## src/rtl/headgen_seq_ctrl_if.sv

```systemverilog
// Bus bundle between the packet scheduler, the header mux and the egress byte
// stream. The egress side uses strict valid/ready: a byte transfers on a rising
// clock edge where out_valid and out_ready are both high; once out_valid rises,
// mux_sel, out_valid and out_last hold steady until that transfer happens, and
// out_valid never depends combinationally on out_ready.
interface headgen_seq_ctrl_if #(
  parameter int AW = 4
) ();
  logic          cfg_we;
  logic [AW-1:0] cfg_addr;
  logic [8:0]    cfg_data;
  logic [AW:0]   cfg_len;
  logic          start;
  logic [15:0]   fld_a;
  logic [15:0]   fld_b;
  logic          busy;
  logic [8:0]    mux_sel;
  logic [15:0]   mux_fld_a;
  logic [15:0]   mux_fld_b;
  logic          out_valid;
  logic          out_ready;
  logic          out_last;
  logic          hdr_done;

  // Scheduler / egress side.
  modport master (
    output cfg_we, cfg_addr, cfg_data, cfg_len, start, fld_a, fld_b, out_ready,
    input  busy, mux_sel, mux_fld_a, mux_fld_b, out_valid, out_last, hdr_done
  );

  // Sequencer side.
  modport slave (
    input  cfg_we, cfg_addr, cfg_data, cfg_len, start, fld_a, fld_b, out_ready,
    output busy, mux_sel, mux_fld_a, mux_fld_b, out_valid, out_last, hdr_done
  );
endinterface

```

## src/rtl/headgen_seq_ctrl.sv

```systemverilog
// Header-generator sequencer: walks a programmable 9-bit template and drives
// the output mux select one entry per accepted egress byte. Every output is a
// flop; the FSM state is exposed on o_dbg_state.
module headgen_seq_ctrl #(
  parameter int HDR_MAX = 16,
  parameter int AW      = 4
) (
  input  logic                clk,
  input  logic                rst,
  headgen_seq_ctrl_if.slave   bus,
  output logic [1:0]          o_dbg_state
);

  typedef enum logic [1:0] {
    S_IDLE = 2'd0,
    S_LOAD = 2'd1,
    S_SEND = 2'd2,
    S_DONE = 2'd3
  } state_t;

  localparam logic [AW:0] LP_MAX = (AW+1)'(HDR_MAX);

  state_t        r_state, w_state_nxt;
  logic [AW-1:0] r_ptr, w_ptr_nxt;
  logic [AW:0]   r_len, w_len_nxt;
  logic [8:0]    r_sel, w_sel_nxt;
  logic [15:0]   r_fa, w_fa_nxt;
  logic [15:0]   r_fb, w_fb_nxt;
  logic          r_valid, w_valid_nxt;
  logic          r_last, w_last_nxt;
  logic          r_busy, w_busy_nxt;
  logic          r_done, w_done_nxt;
  logic [8:0]    r_tmpl [HDR_MAX];

  logic [AW-1:0] w_ptr_inc;
  logic [AW:0]   w_len_m1;
  logic          w_at_end;
  logic          w_tmpl_wr;

  assign w_ptr_inc = r_ptr + AW'(1);
  assign w_len_m1  = r_len - (AW+1)'(1);
  assign w_at_end  = ({1'b0, r_ptr} == w_len_m1);
  // Writes only land while idle so a header always sees one stable template.
  assign w_tmpl_wr = bus.cfg_we && (r_state == S_IDLE) && !r_busy;

  // Template storage: cleared on reset, written only between headers.
  always_ff @(posedge clk) begin
    if (!rst) begin
      for (int i = 0; i < HDR_MAX; i++) r_tmpl[i] <= '0;
    end else if (w_tmpl_wr) begin
      r_tmpl[bus.cfg_addr] <= bus.cfg_data;
    end
  end

  // Next-state and next-output logic; every register holds unless a state says otherwise.
  always_comb begin
    w_state_nxt = r_state;
    w_ptr_nxt   = r_ptr;
    w_len_nxt   = r_len;
    w_sel_nxt   = r_sel;
    w_fa_nxt    = r_fa;
    w_fb_nxt    = r_fb;
    w_valid_nxt = r_valid;
    w_last_nxt  = r_last;
    w_busy_nxt  = r_busy;
    w_done_nxt  = 1'b0;
    case (r_state)
      S_IDLE: begin
        if (bus.start && (bus.cfg_len != '0)) begin
          w_len_nxt   = (bus.cfg_len > LP_MAX) ? LP_MAX : bus.cfg_len;
          w_fa_nxt    = bus.fld_a;
          w_fb_nxt    = bus.fld_b;
          w_ptr_nxt   = '0;
          w_busy_nxt  = 1'b1;
          w_state_nxt = S_LOAD;
        end
      end
      S_LOAD: begin
        // The template read here already includes a write accepted alongside start.
        w_sel_nxt   = r_tmpl[0];
        w_last_nxt  = (r_len == (AW+1)'(1));
        w_valid_nxt = 1'b1;
        w_state_nxt = S_SEND;
      end
      S_SEND: begin
        if (bus.out_ready) begin
          if (!w_at_end) begin
            w_ptr_nxt  = w_ptr_inc;
            w_sel_nxt  = r_tmpl[w_ptr_inc];
            w_last_nxt = ({1'b0, w_ptr_inc} == w_len_m1);
          end else begin
            w_valid_nxt = 1'b0;
            w_last_nxt  = 1'b0;
            w_state_nxt = S_DONE;
          end
        end
      end
      S_DONE: begin
        w_done_nxt  = 1'b1;
        w_busy_nxt  = 1'b0;
        w_state_nxt = S_IDLE;
      end
      default: w_state_nxt = S_IDLE;
    endcase
  end

  // State and output registers; reset aborts any header in flight.
  always_ff @(posedge clk) begin
    if (!rst) begin
      r_state <= S_IDLE;
      r_ptr   <= '0;
      r_len   <= '0;
      r_sel   <= '0;
      r_fa    <= '0;
      r_fb    <= '0;
      r_valid <= 1'b0;
      r_last  <= 1'b0;
      r_busy  <= 1'b0;
      r_done  <= 1'b0;
    end else begin
      r_state <= w_state_nxt;
      r_ptr   <= w_ptr_nxt;
      r_len   <= w_len_nxt;
      r_sel   <= w_sel_nxt;
      r_fa    <= w_fa_nxt;
      r_fb    <= w_fb_nxt;
      r_valid <= w_valid_nxt;
      r_last  <= w_last_nxt;
      r_busy  <= w_busy_nxt;
      r_done  <= w_done_nxt;
    end
  end

  assign bus.busy      = r_busy;
  assign bus.mux_sel   = r_sel;
  assign bus.mux_fld_a = r_fa;
  assign bus.mux_fld_b = r_fb;
  assign bus.out_valid = r_valid;
  assign bus.out_last  = r_last;
  assign bus.hdr_done  = r_done;
  assign o_dbg_state   = r_state;

endmodule

```

## src/flat_wrapper.sv

```systemverilog
// flat-port wrapper written by rule: the top's interface ports become plain ports
module headgen_seq_ctrl_flat 
#(
  parameter int HDR_MAX = 16,
  parameter int AW      = 4
)
  (clk, rst, o_dbg_state, bus_cfg_we, bus_cfg_addr, bus_cfg_data, bus_cfg_len, bus_start, bus_fld_a, bus_fld_b, bus_out_ready, bus_busy, bus_mux_sel, bus_mux_fld_a, bus_mux_fld_b, bus_out_valid, bus_out_last, bus_hdr_done);
  headgen_seq_ctrl_if #(.AW(AW)) bus_i ();
  input  logic clk;
  input  logic rst;
  output logic [1:0] o_dbg_state;
  input wire logic [$bits(bus_i.cfg_we)-1:0] bus_cfg_we;
  input wire logic [$bits(bus_i.cfg_addr)-1:0] bus_cfg_addr;
  input wire logic [$bits(bus_i.cfg_data)-1:0] bus_cfg_data;
  input wire logic [$bits(bus_i.cfg_len)-1:0] bus_cfg_len;
  input wire logic [$bits(bus_i.start)-1:0] bus_start;
  input wire logic [$bits(bus_i.fld_a)-1:0] bus_fld_a;
  input wire logic [$bits(bus_i.fld_b)-1:0] bus_fld_b;
  input wire logic [$bits(bus_i.out_ready)-1:0] bus_out_ready;
  output wire logic [$bits(bus_i.busy)-1:0] bus_busy;
  output wire logic [$bits(bus_i.mux_sel)-1:0] bus_mux_sel;
  output wire logic [$bits(bus_i.mux_fld_a)-1:0] bus_mux_fld_a;
  output wire logic [$bits(bus_i.mux_fld_b)-1:0] bus_mux_fld_b;
  output wire logic [$bits(bus_i.out_valid)-1:0] bus_out_valid;
  output wire logic [$bits(bus_i.out_last)-1:0] bus_out_last;
  output wire logic [$bits(bus_i.hdr_done)-1:0] bus_hdr_done;
  assign bus_i.cfg_we = bus_cfg_we;
  assign bus_i.cfg_addr = bus_cfg_addr;
  assign bus_i.cfg_data = bus_cfg_data;
  assign bus_i.cfg_len = bus_cfg_len;
  assign bus_i.start = bus_start;
  assign bus_i.fld_a = bus_fld_a;
  assign bus_i.fld_b = bus_fld_b;
  assign bus_i.out_ready = bus_out_ready;
  assign bus_busy = bus_i.busy;
  assign bus_mux_sel = bus_i.mux_sel;
  assign bus_mux_fld_a = bus_i.mux_fld_a;
  assign bus_mux_fld_b = bus_i.mux_fld_b;
  assign bus_out_valid = bus_i.out_valid;
  assign bus_out_last = bus_i.out_last;
  assign bus_hdr_done = bus_i.hdr_done;
  headgen_seq_ctrl #(.HDR_MAX(HDR_MAX), .AW(AW)) u_core (.clk(clk), .rst(rst), .bus(bus_i), .o_dbg_state(o_dbg_state));
endmodule
```

## config.mk

```make
export PLATFORM = ihp-sg13g2
export DESIGN_NAME = headgen_seq_ctrl_flat
export DESIGN_NICKNAME = d
export VERILOG_FILES = /design/src/rtl/headgen_seq_ctrl_if.sv /design/src/rtl/headgen_seq_ctrl.sv /design/src/flat_wrapper.sv
export SDC_FILE = /design/constraint.sdc
export NUM_CORES = 1
export LEC_CHECK = 0
export BUFFER_PORTS_ARGS = -buffer_cell sg13g2_buf_4
export CELL_PAD_IN_SITES_DETAIL_PLACEMENT = 1
export CELL_PAD_IN_SITES_GLOBAL_PLACEMENT = 1
export CORE_MARGIN = 24
export CORE_UTILIZATION = 27
export CTS_CLUSTER_DIAMETER = 30
export DETAILED_ROUTE_END_ITERATION = 16
export PLACE_DENSITY_LB_ADDON = 0.05
export SKIP_CTS_REPAIR_TIMING = 1
export SYNTH_ARGS = -nofsm -noshare
export SYNTH_HDL_FRONTEND = slang
export SYNTH_SLANG_ARGS = --single-unit
```

## constraint.sdc

```tcl
create_clock -name clk -period 4.5 [get_ports clk]
set_clock_uncertainty 0.05 [all_clocks]
set_input_delay 0.9 -clock clk [delete_from_list [all_inputs] [get_ports clk]]
set_output_delay 0.9 -clock clk [all_outputs]
set_load 0.05 [all_outputs]
```

==> results by group, run 1 <==
Run status
  – Outcome: complete, but fails checks
  – Failing checks: max-fanout violations

Die
  – Die area: slightly below 100000 um^2
  – Die height: 312 um
  – Tapcell count: 0
  – Initial core utilization: 0.274
  – # IOs: 102
  – Num rows: 69
  – Core box area: a little under 70000 um^2
  – Die span in x: ~310 um

Routing
  – ANT nets after route: 0
  – Total number of vias: 8673
  – DRC viols: 0
  – Routed length per instance: approximately 32 um
  – Drt pass-1 iters: 4
  – Vias per cell: 5.69
  – Routed wire length: 48.9 mm
  – Initial DRC count: between 200 and 300

Global route
  – First-pass GRT wire length: 72.5 mm
  – Grt ovf: 0
  – Maximum number of pins on one net before global-route repair: 17
  – Initial antenna violation count: 0
  – Number of global-route vias before repair: 9547
  – Total Routing Usage GR: 0.0662

Cells and area
  – Layout cell share with drive strength beyond 1: 0.104
  – Area grow syn2layout: 22.3%
  – Antenna Cells: 0
  – Nets: roughly 1.6k

Timing
  – Hold Violations, Final: 0
  – Final Cycle Share: 0.554
  – Min cycle time layout: approximately 2.5 ns
  – Max-slew violation count: 0
  – Max-fanout violation count: 1
  – Slew margin rel.: 0.795
  – Setup violators final: 0
  – F_max: 0.401 GHz
  – Actual slew at the worst max-slew pin: 0.515 ns
  – RSZ-0062 raised after global routing: false
  – Hold Slack: 0.238 ns
  – Setup total negative slack: 0 ns

Placed design
  – Port bufs: 101
  – GP Congestion: between 0.5 and 0.6
  – DP HPWL: approximately 38 mm

Clock tree
  – Clk slew on worst S/H paths: about 0.030 ns
  – CTS Buffer Depth: 3
  – Cts bufs inserted: ~50
  – CTS tree: done
  – Root Driver: buf_8
  – Htree depth: 5
  – Sinks on Clock Net: 200
  – Clock Latency Late Sink: 0.39 ns

Synthesis
  – Seq cells post-synth: 200
  – Synth cell types: 39
  – Yosys top cell area share: 0.519
  – Mapped Cells: between 1k and 1.5k
  – Synthesized area: approximately 19000 um^2
  – Avg Cell Area, Syn: 16.2 um^2
  – Synth Warn #: 1
  – Sequential fraction of the synthesis area: 0.519
  – Yosys top cell by area: dfrbpq_1
  – Synth top area cells: dfrbpq_1 (52%), nand2_1 (12%), o21ai_1 (9.1%), mux2_1 (4.2%), buf_1 (2.7%)

Min path
  – Hold Path Class: reg2reg

Setup path
  – CP dominant cell by count: buf_1
  – Crit path required time: 4.72 ns
  – Startpoint types: flop
  – Crit path cell chain: buf_1 -> buf_1 -> buf_1 -> buf_1 -> mux2_1 -> a22oi_1 -> a21oi_1 -> nor3_1 -> nor4_1 -> mux2_1
  – CP endpoint kind: flop
  – Worst stage delay on the critical path: 0.34 ns
  – Setup CP Type: reg2reg
  – Worst path slowest cell: buf_1
  – Buffers plus inverters on the worst setup path: 4
  – Largest fanout on the critical path: 8
  – CP top delay family: buffers and inverters
  – Arr. time, crit path: 2.71 ns

Flow run
  – Max Cap Violations: 0

Power and ir drop
  – VDD IR max: between 3 and 4 mV
  – PD cells: 193 nW/um^2
  – Leakage: 2.85 uW
-- where the power goes --
part           internal [uW]  switching (uW)  total [uW]
Sequential              2470            20.3        2490
Combinational            108             207         316
Clock                   1060             578        1640
-- through the flow --
step	cell area, um^2	total power (uW)	utilization	std cells	setup WS (ns)
6_report	23100	4440	0.335	1525	2.01
3_3_place_gp	21500	2830	0.313	1468	1.74
3_5_place_dp	21500	2830	0.313	1468	1.76
4_1_cts	23100	4490	0.335	1525	1.97
2_1_floorplan	20300	2700	-	1362	2.55
5_1_grt	23100	4600	0.335	1525	1.81
-- logic make-up (layout without fill, tap and decap cells) --
logic type | after synthesis | count (layout) | share of synthesized area
multiplexers | 51 | 51 | 0.0555
buffers and inverters | 142 | 305 | 0.0684
AND/OR/NAND/NOR | 461 | 461 | 0.195
XOR/XNOR | 8 | 8 | 0.00615
other | 1 | 200 | 0.000385
AO/OA/AOI/OAI | 300 | 300 | 0.155
flip-flops | 200 | 200 | 0.519
-- placed cells by master, fill, tap and decap left out, types with 6 or more instances in the layout --
cell	Yosys	final
a21oi_1	49	49
buf_8	7	33
a221oi_1	21	21
xnor2_1	7	7
mux2_1	44	44
and2_1	19	19
buf_16	1	16
nand3_1	24	24
dfrbpq_1	200	200
mux4_1	6	6
a22oi_1	31	31
nor4_1	15	15
nor2_1	34	34
inv_1	18	26
nor3_1	10	10
nor2b_1	13	13
tiehi	1	200
buf_1	70	128
nand2_1	307	307
buf_4	11	101
a21o_1	9	9
o21ai_1	189	189
nand2b_1	17	17
-- flip-flops by register name, summed over array words and instances, names as in the netlist --
name,count
u_core.r_len,5
u_core.bus.mux_fld_a,16
u_core.bus.mux_sel,9
u_core.bus.out_valid,1
u_core.r_tmpl,144
u_core.r_ptr,4
u_core.bus.mux_fld_b,16
u_core.bus.busy,1
u_core.o_dbg_state,2
u_core.bus.out_last,1
u_core.bus.hdr_done,1
-- Yosys cell counts, drive strengths merged --
master and count:
nor3 11, a221oi 21, nand2 307, xnor2 7, and2 19, or3 2, mux2 45, a21oi 49
mux4 6, o21ai 189, and4 3, a22oi 31, tiehi 1, a21o 10, nand4 5, nor2b 15
and3 3, nand2b 17, nor4 17, nor2 34, dfrbpq 200, xor2 1, nand3b 1, nand3 24
or2 2, buf 123, inv 19, or4 1
-- cell type report --
cell class	instances	area, um^2
sequential	200	9800
timing repair buffer	229	2400
inverter	19	105
multi-input combinational	820	7780
clock inverter	8	43.5
tie	200	1450
clock buffer	49	1500
fill	4944	45800
-- tightest hold or removal path, stage by stage, from the launching register on --
cell and delay [ns]:
dfrbpq_1 0.18, nand3_1 0.04, o21ai_1 0.04
-- layer usage --
layer,wire (um),share of wire,track usage
Metal5,14,0.00029,0
Metal4,602,0.012,0.00152
Metal3,23800,0.49,0.115
Metal2,24500,0.50,0.151
-- path summary, 6_finish.rpt --
path / from / end / slack (ns) / cells past startpoint
hold reg to reg: u_core.r_tmpl[13][6] / u_core.r_tmpl[13][6] / 0.24 / 2
hold / removal: u_core.r_tmpl[13][6] / u_core.r_tmpl[13][6] / 0.24 / 2
setup / recovery: u_core.r_ptr[1] / u_core.bus.mux_sel[4] / 2.01 / 10
setup reg to reg: u_core.r_ptr[1] / u_core.bus.mux_sel[4] / 2.01 / 10
No activity file was read; power rests on OpenSTA's default activity.
==> run 2, diff against run 1 <==
- ABC_AREA: not set -> 1
- clock period: 4.5 -> 2.3 ns (I/O delays scaled with it)
==> results by group, run 2 <==
Synthesis
  – Top FF cell, synth: dfrbpq_1
  – Avg Cell Area, Syn: 16.0 um^2 (-1.7%)
  – Largest family of logic cells by synthesized area: simple AND/OR/NAND/NOR gates
  – Sequential fraction of the synthesis area: 0.557 (+0.0378)
  – Post-synth top cells: nand2_1 (254), dfrbpq_1 (200), o21ai_1 (193)
  – Synthesized area: 17600 um^2 (-6.8%)
  – Synth cell types: 27 (-31%)
  – Synth Warn #: 1 (unchanged)
  – Yosys top cell area share: 0.557 (+0.0378)
  – XOR/XNOR share of the synthesized area: 0.0107 (+0.00457)
  – Yosys top cell by area: dfrbpq_1
  – Post-synthesis simple-gate area fraction: 0.219 (+0.0240)
  – Mapped Cells: 1103 (-5.2%)
  – Compound-gate portion of the synthesized area: 0.149 (-0.00635)
  – Post-synthesis mux area share: 0 (-0.0555)
  – Seq cells post-synth: 200 (unchanged)
  – Synth top area cells: dfrbpq_1 (56%), nand2_1 (10%), o21ai_1 (10%), a21oi_1 (2.5%), inv_1 (2.5%)
  – Most frequent cell after synthesis: nand2_1

Global route
  – Metal3 usage: 0.121 (+0.00601)
  – Total Routing Usage GR: 0.0685 (+0.00232)
  – Maximum number of pins on one net before global-route repair: 17 (unchanged)
  – Gr busiest metal: Metal2
  – First-pass GRT wire length: 69.9 mm (-3.6%)
  – Initial antenna violation count: 0 (unchanged)
  – Grt ovf: 0 (unchanged)
  – Metal2 Track Usage GR: 0.156 (+0.00440)
  – Metal4 Use GR: 0 (-0.00152)
  – Number of global-route vias before repair: 9097 (-4.7%)

Die
  – Die height: 303 um (-2.9%)
  – Core box area: 63600 um^2 (-7.7%)
  – Die span in x: 303 um (-2.9%)
  – Num rows: 66 (-4.3%)
  – Tapcell count: 0 (unchanged)
  – Initial core utilization: 0.277 (+0.00257)
  – Die area: 92000 um^2 (-5.8%)
  – # IOs: 102 (unchanged)

Timing
  – Hold Violations, Final: 0 (unchanged)
  – Setup total negative slack: 0 ns (unchanged)
  – Max-slew violation count: 0 (unchanged)
  – Setup violators final: 0 (unchanged)
  – Final Cycle Share: 0.888 (+0.334)
  – Slew margin rel.: 0.835 (+0.0408)
  – Actual slew at the worst max-slew pin: 0.413 ns (-0.102 ns)
  – Max-fanout violation count: 1 (unchanged)
  – RSZ-0062 raised after global routing: false
  – Min cycle time layout: 2.04 ns (-0.451 ns)
  – F_max: 0.490 GHz (+22%)

Cells and area
  – Final core utilization: 0.351 (+0.0159)
  – Area grow syn2layout: 26.9%
  – Number of flip-flops in the largest register: 144 (unchanged)
  – Final Cell Area: 22300 um^2 (-3.3%)
  – Most common cell after layout, fill and taps aside: nand2_1
  – Most frequent cells in the layout: nand2_1 (254), dfrbpq_1 (200), tiehi (200)
  – Antenna Cells: 0 (unchanged)
  – Reg with most FFs: u_core.r_tmpl
  – Layout cell share with drive strength beyond 1: 0.169 (+0.0644)
  – Nets: 1567 (-0.44%)

Setup path
  – CP dominant cell by count: nand2_1
  – Crit path required time: 2.51 ns (-2.21 ns)
  – CP endpoint kind: flop
  – Startpoint types: flop
  – Worst r2r src: u_core.r_ptr[0]
  – Worst path slowest cell: nor2_1
  – Reg2Reg Setup Slack: 0.26 ns (-1.75 ns)
  – Worst stage delay on the critical path: 0.30 ns (-0.04 ns)
  – RR Endpoint: u_core.bus.mux_sel[2]
  – Largest fanout on the critical path: 8 (unchanged)
  – Reg2Reg Depth: 11 (+1)
  – Arr. time, crit path: 2.25 ns (-0.46 ns)
  – Setup CP Type: reg2reg
  – Crit path cell chain: inv_1 -> nor2_1 -> buf_1 -> buf_1 -> a22oi_1 -> nand3_1 -> nand2_1 -> nand2_1 -> nand3_1 -> nand2_1 -> nor2b_2

Min path
  – Worst Hold Depth: 3 (+1)
  – Worst Hold End: u_core.bus.mux_fld_a[12]
  – Hold Startpoint: bus_fld_a[12]
  – Hold Path Class: in2reg

Placed design
  – DP HPWL: 38.1 mm (+0.62%)
  – Post-DP Area: 20800 um^2 (-3.5%)
  – GP Congestion: 0.515 (-3.4%)
  – Port bufs: 101 (unchanged)

Routing
  – Drt pass-1 iters: 4 (unchanged)
  – Vias per cell: 5.36 (-5.7%)
  – Routed length per instance: 31.7 um (-1.3%)
  – DRC viols: 0 (unchanged)
  – ANT nets after route: 0 (unchanged)
  – Initial DRC count: 308 (+14%)
  – Total number of vias: 8139 (-6.2%)
  – Routed wire length: 48.1 mm (-1.8%)

Clock tree
  – Clk slew on worst S/H paths: 0.03 ns (about the same)
  – CTS Buffer Depth: 3 (unchanged)
  – Root Driver: buf_8
  – CTS tree: done
  – Cts bufs inserted: 49 (unchanged)
  – Htree depth: 5 (unchanged)
  – Clock Latency Late Sink: 0.38 ns (about the same)
  – Sinks on Clock Net: 200 (unchanged)

Power and ir drop
  – Int Pwr: 7400 uW (+100%)
  – PD cells: 417 nW/um^2 (+120%)
  – Clock share of power: 0.345 (-0.025)
  – VDD IR max: 3.29 mV (+0.22%)
  – Leakage: 2.57 uW (-9.8%)
  – Sw Pwr: 1910 uW (+140%)
  – Switch share: 0.205 (+0.0235)
  – Comb pwr share: 0.117 (+0.046)
  – Reg power frac: 0.538 (-0.021)

Flow run
  – Max Cap Violations: 0 (unchanged)

Run status
  – Outcome: complete, but fails checks
  – Failing checks: max-fanout violations
-- run 2: cell count changes in the layout (fill, tap and decap cells not counted), moves of 19 or more --
| cell | previous run | this run |
|---|---|---|
| buf_1 | 128 | 92 |
| nand3_1 | 24 | 46 |
| inv_1 | 26 | 88 |
| nor2b_2 | 2 | 22 |
| nor2_2 | 0 | 30 |
| and2_1 | 19 | 0 |
| nand2_1 | 307 | 254 |
| mux2_1 | 44 | 0 |
| nor2b_1 | 13 | 32 |
| a221oi_1 | 21 | 0 |
| nand2_2 | 0 | 23 |
-- run 2: worst max path at each step --
| stage | slack (ns) | from | cells after the start | end |
|---|---|---|---|---|
| after floorplan | 0.88 | rst | 10 | u_core.r_tmpl[3][6] |
| after global placement | 0.30 | u_core.r_ptr[0] | 11 | u_core.bus.mux_sel[0] |
| after detailed placement | 0.26 | u_core.r_ptr[0] | 11 | u_core.bus.mux_sel[2] |
| after CTS | 0.26 | u_core.r_ptr[0] | 11 | u_core.bus.mux_sel[2] |
| after global routing | 0.04 | u_core.r_ptr[0] | 11 | u_core.bus.mux_sel[2] |
| final | 0.26 | u_core.r_ptr[0] | 11 | u_core.bus.mux_sel[2] |
-- run 2: layout make-up --
| cell class | count | area [um^2] |
|---|---|---|
| Timing Repair Buffer | 206 | 2290 |
| Clock buffer | 49 | 1500 |
| Inverter | 98 | 570 |
| Multi-Input combinational cell | 757 | 6670 |
| Sequential cell | 200 | 9800 |
| Tie cell | 200 | 1450 |
| Clock inverter | 8 | 43.5 |
| Fill cell | 4584 | 41300 |
-- run 2: kinds of logic (layout without fill, tap and decap cells) --
| family | count (synthesis) | in the layout |
|---|---|---|
| simple gates | 463 | 463 |
| compound gates | 281 | 281 |
| flops | 200 | 200 |
| buf+inv | 145 | 361 |
| xor+xnor | 13 | 13 |
| other cells | 1 | 200 |
-- run 2: power by group through the flow --
stage,Combinational (uW),Clock (uW),Sequential (uW)
detailed placement,1110,0,5050
global route,1200,3430,5020
CTS,1110,3280,5010
global placement,1110,0,5050
floorplan,492,0,5240
finish,1090,3210,5010
-- run 2: metal layers --
layer | share of wire | vias to the layer above | routed length [um]
Metal1 | - | 4401 | -
Metal4 | 0.0047 | 0 | 225
Metal2 | 0.52 | 3715 | 24800
Metal5 | 0 | - | 0
Metal3 | 0.48 | 23 | 23100
-- run 2: stage by stage --
step                hold WS, ns  setup slack (ns)  total power [uW]  std cells
finish                    0.192             0.259              9310       1518
global route              0.146            0.0362              9650       1518
CTS                       0.152             0.260              9400       1518
detailed placement        0.231             0.256              6160       1461
global placement          0.226             0.295              6160       1461
floorplan                 0.216             0.877              5730       1302
-- run 2: worst max-delay path: cells and delay by family (launching register included) --
kind | cells | cell delay, ns
buffers and inverters | 3 | 0.64
and+or+nand+nor | 7 | 0.79
AOI/OAI and AO/OA | 1 | 0.14
DFF | 1 | 0.28
